[src/rtl/spi_router.sv]
// spi_router
// Routes one primary SPI master to one of NCH slave channels. The active
// channel is programmed through a slow debug SPI port (mode 0, MSB first)
// that is oversampled in the clk domain. A selection change made while the
// primary ss is active is parked as "pending" and applied once ss is idle.
// Each channel has a saturating transaction counter readable over debug.
//
// Ports:
//   clk, reset        system clock, synchronous active-high reset
//   debug_ss/sclk/mosi debug SPI inputs (asynchronous, synchronised here)
//   debug_miso        debug reply bit, 0 while debug_ss is idle
//   ss, sclk, mosi    primary SPI from the master
//   miso              primary return data (from the selected channel)
//   dev_ss/sclk/mosi  per-channel SPI outputs
//   dev_miso          per-channel return data
//   pending           a selection change is waiting for ss to go idle
module spi_router #(
    parameter int          NCH       = 4,
    parameter logic [15:0] MISO_MASK = 16'h0003,
    parameter int          CNTW      = 8
) (
    input  logic           clk,
    input  logic           reset,
    input  logic           debug_ss,
    input  logic           debug_sclk,
    input  logic           debug_mosi,
    output logic           debug_miso,
    input  logic           ss,
    input  logic           sclk,
    input  logic           mosi,
    output logic           miso,
    output logic [NCH-1:0] dev_ss,
    output logic [NCH-1:0] dev_sclk,
    output logic [NCH-1:0] dev_mosi,
    input  logic [NCH-1:0] dev_miso,
    output logic           pending
);
    localparam logic [4:0]      NCH5    = 5'(NCH);
    localparam logic [CNTW-1:0] CNT_MAX = '1;

    // Synchronisers plus one extra stage per edge-detected signal.
    logic r_dss_s1, r_dss_s2, r_dss_d;
    logic r_dsck_s1, r_dsck_s2, r_dsck_d;
    logic r_dmosi_s1, r_dmosi_s2;
    logic r_ss_s1, r_ss_s2, r_ss_d;

    always_ff @(posedge clk) begin
        if (reset) begin
            r_dss_s1   <= 1'b1;
            r_dss_s2   <= 1'b1;
            r_dss_d    <= 1'b1;
            r_dsck_s1  <= 1'b0;
            r_dsck_s2  <= 1'b0;
            r_dsck_d   <= 1'b0;
            r_dmosi_s1 <= 1'b0;
            r_dmosi_s2 <= 1'b0;
            r_ss_s1    <= 1'b1;
            r_ss_s2    <= 1'b1;
            r_ss_d     <= 1'b1;
        end else begin
            r_dss_s1   <= debug_ss;
            r_dss_s2   <= r_dss_s1;
            r_dss_d    <= r_dss_s2;
            r_dsck_s1  <= debug_sclk;
            r_dsck_s2  <= r_dsck_s1;
            r_dsck_d   <= r_dsck_s2;
            r_dmosi_s1 <= debug_mosi;
            r_dmosi_s2 <= r_dmosi_s1;
            r_ss_s1    <= ss;
            r_ss_s2    <= r_ss_s1;
            r_ss_d     <= r_ss_s2;
        end
    end

    logic w_dss_fall, w_dss_rise, w_dsck_rise, w_dsck_fall, w_ss_fall;
    assign w_dss_fall  = r_dss_d & ~r_dss_s2;
    assign w_dss_rise  = ~r_dss_d & r_dss_s2;
    // debug clock edges only count while the debug port is selected
    assign w_dsck_rise = ~r_dsck_d & r_dsck_s2 & ~r_dss_s2;
    assign w_dsck_fall = r_dsck_d & ~r_dsck_s2 & ~r_dss_s2;
    assign w_ss_fall   = r_ss_d & ~r_ss_s2;

    // Frame assembly. The 3-bit counter wraps to 0 after 8 bits, so a
    // nonzero count at a debug_ss rise always means a partial frame.
    logic [2:0] r_bitcnt;
    logic [7:0] r_shift;
    logic       r_frame_done;

    always_ff @(posedge clk) begin
        if (reset) begin
            r_bitcnt     <= '0;
            r_shift      <= '0;
            r_frame_done <= 1'b0;
        end else begin
            r_frame_done <= 1'b0;
            if (w_dss_fall || w_dss_rise) begin
                r_bitcnt <= '0;
            end else if (w_dsck_rise) begin
                r_shift      <= {r_shift[6:0], r_dmosi_s2};
                r_bitcnt     <= r_bitcnt + 3'd1;
                r_frame_done <= (r_bitcnt == 3'd7);
            end
        end
    end

    // Control state
    logic       r_en, r_pending, r_tgt_en, r_err;
    logic [3:0] r_sel, r_tgt_sel;
    logic [7:0] r_reply;

    logic       w_en_next, w_pending_next, w_tgt_en_next, w_err_next;
    logic [3:0] w_sel_next, w_tgt_sel_next;
    logic [7:0] w_reply_next;
    logic       w_apply, w_idx_ok, w_is_select, w_sel_en, w_reply_status;
    logic [3:0] w_idx;
    logic       w_clr_cmd;
    logic [16*8-1:0] w_cnt_flat;

    assign w_apply   = r_pending & r_ss_s2;
    assign w_idx     = r_shift[3:0];
    assign w_idx_ok  = {1'b0, w_idx} < NCH5;
    assign w_clr_cmd = r_frame_done && (r_shift[7:4] == 4'h4);

    always_comb begin
        w_en_next      = r_en;
        w_sel_next     = r_sel;
        w_pending_next = r_pending;
        w_tgt_en_next  = r_tgt_en;
        w_tgt_sel_next = r_tgt_sel;
        w_err_next     = r_err;
        w_reply_next   = r_reply;
        w_is_select    = 1'b0;
        w_sel_en       = 1'b0;
        w_reply_status = 1'b1;

        if (w_apply) begin
            w_en_next      = r_tgt_en;
            if (r_tgt_en)
                w_sel_next = r_tgt_sel;
            w_pending_next = 1'b0;
        end

        if (r_frame_done) begin
            case (r_shift[7:4])
                4'h0: begin
                    if (w_idx == 4'h0) begin
                        w_reply_next   = {1'b1, r_en, r_pending, r_err, r_sel};
                        w_reply_status = 1'b0;
                        w_err_next     = 1'b0;
                    end else begin
                        w_err_next = 1'b1;
                    end
                end
                4'h1: begin
                    if (w_idx_ok) begin
                        w_is_select = 1'b1;
                        w_sel_en    = 1'b1;
                    end else begin
                        w_err_next = 1'b1;
                    end
                end
                4'h2: begin
                    if (w_idx == 4'h0)
                        w_is_select = 1'b1;
                    else
                        w_err_next = 1'b1;
                end
                4'h3: begin
                    if (w_idx_ok) begin
                        w_reply_next   = w_cnt_flat[{w_idx, 3'b000} +: 8];
                        w_reply_status = 1'b0;
                    end else begin
                        w_err_next = 1'b1;
                    end
                end
                4'h4: begin
                    // the clear itself is performed by the channel counter
                    if (!w_idx_ok)
                        w_err_next = 1'b1;
                end
                default: w_err_next = 1'b1;
            endcase

            // A select always refreshes the target, so if it lands on the
            // same cycle as a pending apply the pending flag survives one
            // more cycle and re-applies the newer selection.
            if (w_is_select) begin
                w_tgt_en_next = w_sel_en;
                if (w_sel_en)
                    w_tgt_sel_next = w_idx;
                if (r_ss_s2) begin
                    w_en_next      = w_sel_en;
                    if (w_sel_en)
                        w_sel_next = w_idx;
                    w_pending_next = r_pending;
                end else begin
                    w_pending_next = 1'b1;
                end
            end

            if (w_reply_status)
                w_reply_next = {1'b1, w_en_next, w_pending_next, w_err_next, w_sel_next};
        end
    end

    always_ff @(posedge clk) begin
        if (reset) begin
            r_en      <= 1'b0;
            r_sel     <= '0;
            r_pending <= 1'b0;
            r_tgt_en  <= 1'b0;
            r_tgt_sel <= '0;
            r_err     <= 1'b0;
            r_reply   <= 8'h80;
        end else begin
            r_en      <= w_en_next;
            r_sel     <= w_sel_next;
            r_pending <= w_pending_next;
            r_tgt_en  <= w_tgt_en_next;
            r_tgt_sel <= w_tgt_sel_next;
            r_err     <= w_err_next;
            r_reply   <= w_reply_next;
        end
    end

    // Reply shifter: bit (7 - count) is next on the wire, so the fall after
    // the 8th rise presents the MSB of the freshly loaded reply.
    logic r_dmiso;
    always_ff @(posedge clk) begin
        if (reset)
            r_dmiso <= 1'b0;
        else if (r_dss_s2)
            r_dmiso <= 1'b0;
        else if (w_dss_fall)
            r_dmiso <= r_reply[7];
        else if (w_dsck_fall)
            r_dmiso <= r_reply[~r_bitcnt];
    end
    assign debug_miso = r_dmiso;

    // Per-channel routing and counters, zero-padded to 16 channels so the
    // 4-bit selection can index them directly.
    logic [15:0] w_miso_ext;

    for (genvar gi = 0; gi < 16; gi++) begin : g_ch
        if (gi < NCH) begin : g_on
            logic [CNTW-1:0] r_cnt;
            always_ff @(posedge clk) begin
                if (reset)
                    r_cnt <= '0;
                else if (w_clr_cmd && (r_shift[3:0] == 4'(gi)))
                    r_cnt <= '0;
                else if (w_ss_fall && r_en && (r_sel == 4'(gi)) && (r_cnt != CNT_MAX))
                    r_cnt <= r_cnt + 1'b1;
            end
            assign w_cnt_flat[gi*8 +: 8] = 8'(r_cnt);
            assign w_miso_ext[gi]        = dev_miso[gi] & MISO_MASK[gi];
            assign dev_ss[gi]            = (r_en && (r_sel == 4'(gi))) ? ss : 1'b1;
            assign dev_sclk[gi]          = sclk;
            assign dev_mosi[gi]          = mosi;
        end else begin : g_off
            assign w_cnt_flat[gi*8 +: 8] = 8'h00;
            assign w_miso_ext[gi]        = 1'b0;
        end
    end

    assign miso    = r_en & w_miso_ext[r_sel];
    assign pending = r_pending;

endmodule

[config.mk]
export PLATFORM = asap7
export DESIGN_NAME = spi_router
export DESIGN_NICKNAME = d
export VERILOG_FILES = /design/src/rtl/spi_router.sv
export SDC_FILE = /design/constraint.sdc
export NUM_CORES = 1
export LEC_CHECK = 0
export BUFFER_PORTS_ARGS = -buffer_cell BUFx3_ASAP7_75t_R
export CELL_PAD_IN_SITES_DETAIL_PLACEMENT = 0
export CELL_PAD_IN_SITES_GLOBAL_PLACEMENT = 1
export CORE_MARGIN = 1.5
export CORE_UTILIZATION = 30
export CORNER = BC
export DETAILED_ROUTE_END_ITERATION = 6
export GPL_TIMING_DRIVEN = 0
export PLACE_DENSITY = 0.59
export SYNTH_ARGS = -nofsm -noshare
export SYNTH_HDL_FRONTEND = slang
export SYNTH_SLANG_ARGS = --single-unit
[constraint.sdc]
# times in ps, capacitances in fF
create_clock -name clk -period 235 [get_ports clk]
set_input_delay 23.5 -clock clk [delete_from_list [all_inputs] [get_ports clk]]
set_output_delay 23.5 -clock clk [all_outputs]
set_load 1 [all_outputs]
==> results of run 1 <==
state kept, by name (all words and copies together) (netlist names), 3 cells and up:
| signal | flops |
|---|---|
| g_ch.g_on.r_cnt | 32 |
| r_sel | 4 |
| r_shift | 8 |
| r_tgt_sel | 4 |
| r_bitcnt | 3 |
| r_reply | 8 |
layout make-up:
cell class	instances	area, sq um	area share
clock inverter	4	0.904	0.0133
multi-input combinational	319	33.0	0.486
inverter	40	1.82	0.0268
buffer	32	2.51	0.0369
tap	102	2.97	0.0437
timing repair buffer	31	2.58	0.0379
clock buffer	12	2.03	0.0298
sequential	76	22.2	0.326
how the worst min path moves through the flow:
stage	start	endpoint	slack, ps	cells after the start
after floorplan	debug_mosi	r_dmosi_s1	26	1
after global placement	r_dss_s1	r_dss_s2	31	1
after detailed placement	r_dss_s1	r_dss_s2	31	1
after CTS	debug_mosi	r_dmosi_s1	5	4
after global routing	debug_mosi	r_dmosi_s1	5	4
final	debug_mosi	r_dmosi_s1	7	4
power breakdown:
group          leakage (nW)  internal, mW  switching, mW
clock network          2.23         0.250          0.211
logic                  29.5        0.0192         0.0196
registers              12.3         0.486        0.00219
total                  44.0         0.756          0.233
Yosys cell counts:
cell,number
OA31x2,1
AND3x2,2
NAND2x1,58
AO21x1,16
OAI21x1,13
AND3x1,19
AND5x1,4
OA221x2,1
NOR2x1,27
DFFHQNx1,76
OAI22x1,2
OR3x1,17
AO221x1,2
BUFx2,28
NOR3x1,6
AOI21x1,10
NAND3x1,1
BUFx6f,2
XNOR2x1,2
AO32x1,1
INVx1,38
AOI211x1,3
OA211x2,42
AO211x2,1
BUFx3,2
MAJx2,2
OR4x1,19
INVx2,1
AND2x2,27
OA21x2,12
XOR2x2,5
OR5x1,11
AND4x1,6
XNOR2x2,2
INVx5,1
OR2x2,7
metrics by stage:
stage | instances | util | power, mW | setup slack (ps)
CTS | 616 | 0.352 | 0.996 | 13.0
detailed placement | 591 | 0.333 | 0.544 | 12.4
floorplan | 467 | - | 0.531 | 28.2
global route | 616 | 0.352 | 1.01 | 7.52
global placement | 591 | 0.333 | 0.544 | 12.0
finish | 616 | 0.352 | 0.988 | 10.8
metal layers:
layer	routed length [um]	share of wire
M7	0	0
M4	61	0.048
M2	544	0.43
M6	0	0
M5	43	0.034
M3	625	0.49
critical path, stage by stage, from the launching register on:
cell	delay, ps
DFFHQNx1	58
NAND3x1	17
OR5x1	52
OR5x1	44
XOR2x2	27
AND2x2	14
repair_timing:
action / in CTS / in global routing
setup buffers: 0 / 0
hold buffers: 9 / 0
hold endpoints to repair: 6 / 0
kinds of logic (layout without fill, tap and decap cells):
family | count (synthesis) | count (layout) | share of synthesized area
buf+inv | 72 | 119 | 0.0727
simple gates | 204 | 204 | 0.322
flops | 76 | 76 | 0.372
fa+ha+maj | 2 | 2 | 0.00441
xor+xnor | 9 | 9 | 0.0247
compound gates | 104 | 104 | 0.204
==> metrics.txt, run 1 <==
critical path type=flip-flop to flip-flop; status=completed; worst-margin pin slew=54.1 ps; Arr. time, crit path=266 ps; # rows=51; number of gates resized after CTS=0; clock latency on the worst-skew pair=50 ps; DR iter-0 viols=63; core area=193 sq um; number of global-route vias before repair=3965; area fraction of the dominant cell type after synthesis=0.372; share of layout cells above drive strength 1=0.356; critical path startpoint=r_sel[2]; CTS buffer count=9; I/O Pins=27; All-Layer GR Usage=0.0539; RSZ-0062 raised after global routing=no; Cell Area, Synth=59.5 sq um; top post-synthesis cells by area=DFFHQNx1 (37%), NAND2x1 (8.5%), OA211x2 (8.2%); effective utilization at floorplan=0.308; Nets=521; total of max-cap violations=0; Worst Skew=3.93 ps; Final min period=224 ps; most common cell after layout, fill and taps aside=DFFHQNx1; peak supply drop=0.00492 V; drt pass-1 iters=4; CTS root buf=BUFx4; PwrDens=14500 nW/um^2; total negative slack=0 ps; GRT overflow=0; Worst setup SP type=flip-flop; R2R Setup Slk=11 ps; CTS tree=built; TritonCTS Sinks=76; detailed-placement wirelength estimate=982 um; R2R cell count=5; fill count=965; critical path endpoint category=flip-flop; fin crit share=0.954; grt peak-use layer=M2; M4 usage=0.0145; pin count of the biggest net entering global routing=16; M2 Resource Use GR=0.122; vias per cell=6.95; die height=17.1 um; Chip Width=17.1 um; Worst Path Max Fanout=7; Max clock buf depth=2; synth unique cells=36; worst flop-to-flop path startpoint=r_sel[2]; # diodes=0; placed cell areas=64.4 sq um; Remaining DRCs=0; wire per inst=2.07 um; M3 GRT Util=0.109; r2r endpoint=g_ch[1].g_on.r_cnt[3]; Synth area leader=DFFHQNx1; register area share after synthesis=0.372; Leak Pwr=44.0 nW; Reg clk slew, reported paths=22 ps; Setup Viol. Count Final=0; Worst Path Required=277 ps; cells after synthesis=467; Max Fclk=4460 MHz; Yosys warnings=1; vias=4283; Min Hold Slack=6.55 ps; GPL Wtd Cong=0.543; Synth Register Bits=76; count of final max-slew check failures=0; CTS H-tree lvls=3; # port buffers=22; ANT nets after route=0; Area Growth Syn to Fin=14.3%; Synthesized Nets=479; Slew headroom=0.831; Post-Syn Area per Cell=0.127 sq um; Total Wirelength=1280 um; Final Instance Area=68.0 sq um; most frequent cells in the layout=DFFHQNx1 (76), NAND2x1 (58), OA211x2 (42); Critical Path Sink=g_ch[1].g_on.r_cnt[3]; first-pass GRT wire length=1970 um; Tightest Hold Check Type=input pin to flip-flop; die area=292 sq um; Fin. Hold Viols=0
Power figures use the tool's default switching activity.
==> inputs of run 2 (changes only) <==
==> constraint.sdc (replaced) <==
# times in ps, capacitances in fF
create_clock -name clk -period 235 [get_ports clk]
set_input_delay 11.75 -clock clk [delete_from_list [all_inputs] [get_ports clk]]
set_output_delay 11.75 -clock clk [all_outputs]
set_load 1 [all_outputs]
==> metrics.txt, run 2 (same netlist as run 1, synthesis figures left out) <==
Worst Path Max Fanout=7; Slew headroom=0.830; wire per inst=2.06 um; Most flops, register=g_ch.g_on.r_cnt; combinational share of power=0.041; die area=292 sq um; Total Wirelength=1280 um; R2R cell count=5; biggest regs=g_ch.g_on.r_cnt x32, r_reply x8, r_shift x8; RSZ-0062 raised after global routing=no; TritonCTS Sinks=76; detailed-placement wirelength estimate=982 um; ANT nets after route=0; Chip Width=17.1 um; CTS H-tree lvls=3; Leak Pwr=44.3 nW; I/O Pins=27; CTS buffer count=9; worst hold path startpoint=reset; drt pass-1 iters=4; first-pass GRT wire length=1980 um; Max clock buf depth=2; critical path type=flip-flop to flip-flop; Flop pwr share=0.493; Arr. time, crit path=264 ps; Area Growth Syn to Fin=14.9%; CTS root buf=BUFx4; PwrDens=14500 nW/um^2; # port buffers=22; critical path endpoint category=flip-flop; total negative slack=0 ps; fin util=0.354; total of max-cap violations=0; clock latency on the worst-skew pair=50 ps; Remaining DRCs=0; Worst setup SP type=flip-flop; core area=193 sq um; Sw Share=0.236; most frequent cells in the layout=DFFHQNx1 (76), NAND2x1 (58), BUFx2 (42), OA211x2 (42), INVx1 (38); internal power=757 uW; pin count of the biggest net entering global routing=16; Nets=526; CTS tree=built; Max Fclk=4480 MHz; # diodes=0; number of gates resized after CTS=0; share of layout cells above drive strength 1=0.362; GRT overflow=0; peak supply drop=0.00492 V; All-Layer GR Usage=0.0541; number of global-route vias before repair=3987; GPL Wtd Cong=0.543; Setup Viol. Count Final=0; vias=4313; worst flop-to-flop path startpoint=r_sel[2]; R2R Setup Slk=12 ps; Reg clk slew, reported paths=22 ps; setup bufs post-CTS=0; Sw Pwr=233 uW; most common cell after layout, fill and taps aside=DFFHQNx1; worst-margin pin slew=54.3 ps; r2r endpoint=g_ch[1].g_on.r_cnt[3]; Clock power frac=0.466; hold endpoint=r_ss_d; fin crit share=0.949; DR iter-0 viols=58; Fin. Hold Viols=0; effective utilization at floorplan=0.308; cts hold-fix bufs=14; Hold Path Cell Cnt=4; max FFs per register=32; count of final max-slew check failures=0; status=completed; Worst Path Required=276 ps; die height=17.1 um; DR WL M4=68 um; Tightest Hold Check Type=input pin to flip-flop; vias per cell=6.95; Worst Skew=3.98 ps; Final min period=223 ps; M2 Routed Length=536 um; critical path startpoint=r_sel[2]; routed wl M3=633 um; # rows=51
[run 2: changes by cell type in the layout (fill, tap and decap cells not counted), sizes merged]
cell and delta:
BUF +5
[run 2: worst max-delay path, stage by stage, from the launching register on]
cell,delay (ps)
DFFHQNx1,58
NAND3x1,17
OR5x1,52
OR5x1,44
XOR2x2,27
AND2x2,14
[run 2: final cells by class]
cell class	instances	area (sq um)
Clock inverter	4	0.904
Inverter	40	1.82
Timing Repair Buffer	36	2.95
Fill cell	969	125
Clock buffer	12	2.03
Multi-Input combinational cell	319	33.0
Buffer	32	2.51
Tap cell	102	2.97
Sequential cell	76	22.2
[run 2: layer usage]
| metal | share of wire | track usage | vias up |
|---|---|---|---|
| M7 | 0 | 0 | - |
| M6 | 0 | 0 | 0 |
| M5 | 0.033 | 0.0159 | 0 |
| M4 | 0.053 | 0.0145 | 37 |
| M3 | 0.49 | 0.110 | 174 |
| M2 | 0.42 | 0.122 | 2375 |
| M1 | - | - | 1727 |
[run 2: how the worst max path moves through the flow]
stage | end | slack [ps] | cells after the start
4_1_cts | g_ch[1].g_on.r_cnt[3] | 13 | 5
3_5_place_dp | g_ch[1].g_on.r_cnt[3] | 12 | 5
5_1_grt | g_ch[1].g_on.r_cnt[3] | 8 | 5
6_report | g_ch[1].g_on.r_cnt[3] | 12 | 5
2_1_floorplan | g_ch[1].g_on.r_cnt[3] | 28 | 5
3_3_place_gp | g_ch[1].g_on.r_cnt[3] | 12 | 5
[run 2: power by group through the flow]
stage                     Clock (mW)  Sequential (mW)  Combinational, mW
final                          0.461            0.488             0.0408
after global routing           0.481            0.488             0.0427
after CTS                      0.468            0.488             0.0413
after detailed placement           0            0.508             0.0361
after global placement             0            0.508             0.0361
after floorplan                    0            0.508             0.0234
[run 2: metrics by stage]
step                      hold WS [ps]  cell area [sq um]  std cells  total power, mW  setup slack (ps)
after floorplan                   13.9               59.5        467            0.531              28.2
after global placement            24.9               64.4        591            0.544              12.0
after detailed placement          25.0               64.4        591            0.544              12.4
after CTS                         3.29               68.4        621            0.998              13.0
after global routing              3.39               68.4        621             1.01              7.52
final                             4.31               68.4        621            0.990              11.9
==> inputs of run 3 (changes only) <==
--- a/config.mk
+++ b/config.mk
@@ -6,4 +6,5 @@
 export NUM_CORES = 1
 export LEC_CHECK = 0
+export ABC_AREA = 1
 export BUFFER_PORTS_ARGS = -buffer_cell BUFx3_ASAP7_75t_R
 export CELL_PAD_IN_SITES_DETAIL_PLACEMENT = 0
@@ -15,4 +16,5 @@
 export GPL_TIMING_DRIVEN = 0
 export PLACE_DENSITY = 0.59
+export SLEW_MARGIN = 15
 export SYNTH_ARGS = -nofsm -noshare
 export SYNTH_HDL_FRONTEND = slang
==> constraint.sdc (replaced) <==
# times in ps, capacitances in fF
create_clock -name clk -period 235 [get_ports clk]
set_input_delay 23.5 -clock clk [delete_from_list [all_inputs] [get_ports clk]]
set_output_delay 23.5 -clock clk [all_outputs]
set_load 1 [all_outputs]
==> metrics.txt, run 3 <==
Commonest cells post-synth=NAND2x1 (94), INVx1 (77), DFFHQNx1 (76); wire per inst=1.85 um; Yosys warnings=1; M2 Resource Use GR=0.116; worst flop-to-flop path startpoint=r_en; Area Growth Syn to Fin=11.8%; Remaining DRCs=0; clock latency on the worst-skew pair=49 ps; count of final max-slew check failures=0; pin count of the biggest net entering global routing=14; CTS H-tree lvls=3; number of global-route vias before repair=4405; top post-synthesis cells by area=DFFHQNx1 (32%), NAND2x1 (12%), AOI21x1 (10%); Worst Skew=3.25 ps; Max clock buf depth=2; slowest CP cell=DFFHQNx1; GRT overflow=0; Synth Register Bits=76; Final min period=225 ps; status=completed; Most flops, register=g_ch.g_on.r_cnt; Tightest Hold Check Type=input pin to flip-flop; Final Instance Area=76.9 sq um; effective utilization at floorplan=0.306; die height=18.1 um; Worst setup SP type=flip-flop; synth unique cells=35; die area=329 sq um; Max Fclk=4440 MHz; Arr. time, crit path=202 ps; Fin. Hold Viols=0; total negative slack=0 ps; critical path endpoint category=output pin; area fraction of the dominant cell type after synthesis=0.322; DR WL M4=58 um; Worst Path Required=212 ps; grt peak-use layer=M2; most frequent cell after synthesis=NAND2x1; detailed-placement wirelength estimate=1080 um; slowest cell delay on critical path=54 ps; # port buffers=22; peak supply drop=0.00380 V; biggest regs=g_ch.g_on.r_cnt x32, r_reply x8, r_shift x8; Post-Syn Area per Cell=0.121 sq um; Synth area leader=DFFHQNx1; # diodes=0; Cell Chain, Critical Path=INVx1, AND3x1, AO22x1, AND2x2, BUFx3; M4 usage=0.0173; Hold Path Cell Cnt=4; I/O Pins=27; R2R Setup Slk=21 ps; TritonCTS Sinks=76; M2 Routed Length=571 um; PwrDens=12600 nW/um^2; critical path type=flip-flop to output pin; Chip Width=18.1 um; Synthesized Nets=582; ANT nets after route=0; core area=225 sq um; CTS root buf=BUFx4; max FFs per register=32; CTS buffer count=9; Worst Path Max Fanout=6; setup bufs post-CTS=0; DR iter-0 viols=69; WP depth=5; share of layout cells above drive strength 1=0.243; vias per cell=6.26; All-Layer GR Usage=0.0523; most common cell after layout, fill and taps aside=NAND2x1; fill count=1077; Multi-input gate area=41.0 sq um; R2R cell count=8; cells after synthesis=570; CP bufs+invs=2; register area share after synthesis=0.322; total of max-cap violations=0; drt pass-1 iters=2; Reg area=22.2 sq um; Main synth FF type=DFFHQNx1; vias=4548; GPL Wtd Cong=0.542; RSZ-0062 raised after global routing=no; Setup Viol. Count Final=0; Async S/R FF share, synth=0; routed wl M3=688 um; first-pass GRT wire length=2170 um; placed cell areas=73.9 sq um; critical path startpoint=r_sel[0]; fin crit share=0.958; number of gates resized after CTS=0; Top delay family on crit path=flip-flops; M3 GRT Util=0.109; Nets=624; Leak Pwr=49.2 nW; # rows=55; Cell Area, Synth=68.7 sq um; worst hold path startpoint=debug_mosi; Total Wirelength=1350 um; CTS tree=built; worst-margin pin slew=74.4 ps; Slew headroom=0.767; most frequent cells in the layout=NAND2x1 (94), INVx1 (77), DFFHQNx1 (76); Reg clk slew, reported paths=19 ps
## run 3: cell count changes after synthesis, moves of 8 or more
cell	before	now
AOI22x1	0	8
OR3x1	17	1
OR4x1	19	1
NAND2x1	58	94
XOR2x2	5	16
OA211x2	42	1
INVx1	38	77
OA21x2	12	22
AOI21x1	10	61
OAI21x1	13	29
NOR2x1	27	58
BUFx2	28	13
## run 3: cells by family after synthesis
| kind of cell | count (synthesis) | synth area share |
|---|---|---|
| AO/OA/AOI/OAI | 150 | 0.249 |
| XOR/XNOR | 17 | 0.0399 |
| buffers and inverters | 106 | 0.0817 |
| flip-flops | 76 | 0.322 |
| AND/OR/NAND/NOR | 221 | 0.307 |
## run 3: path summary, 6_finish.rpt
kind	to
hold / removal	r_dmosi_s1
setup / recovery	miso
hold reg to reg	r_dss_s2
setup reg to reg	g_ch[2].g_on.r_cnt[0]
## run 3: power breakdown
part	switching [mW]	total, mW	internal [mW]
clock	0.188	0.434	0.246
sequential	0.00189	0.489	0.487
combinational	0.0247	0.0449	0.0201
## run 3: timing repair
| item | 4_1_cts | 5_1_grt |
|---|---|---|
| endpoints found under the hold margin | 5 | 0 |
| endpoints found under the setup margin | 0 | 0 |
| hold buffers | 9 | 0 |
## run 3: final cells by class
| type | count | share of cell area |
|---|---|---|
| inverter | 87 | 0.0520 |
| multi-input combinational | 388 | 0.533 |
| timing repair buffer | 31 | 0.0336 |
| sequential | 76 | 0.288 |
| buffer | 19 | 0.0211 |
| tap | 110 | 0.0417 |
| clock inverter | 3 | 0.00322 |
| clock buffer | 13 | 0.0273 |
## run 3: worst register-to-register path: cells and delay by family (launching register included)
family                 cells  stage delay [ps]
AND/OR/NAND/NOR            3               51
buffers and inverters      3               53
flip-flops                 1               60
AO/OA/AOI/OAI              2               48
## run 3: routing by layer
metal	up-vias	share of wire
M1	1904	-
M2	2481	0.42
M3	132	0.51
M4	31	0.043
M5	0	0.021
M6	0	0
M7	-	0
## run 3: through the flow
stage | util | hold slack (ps) | instances | worst slack (ps) | power, mW
2_1_floorplan | - | 25.7 | 570 | 44.4 | 0.538
3_3_place_gp | 0.329 | 30.5 | 702 | 17.7 | 0.550
3_5_place_dp | 0.329 | 30.8 | 702 | 18.5 | 0.550
4_1_cts | 0.342 | 6.38 | 727 | 7.56 | 0.978
5_1_grt | 0.342 | 4.57 | 727 | 1.52 | 0.992
6_report | 0.342 | 7.65 | 727 | 9.89 | 0.968
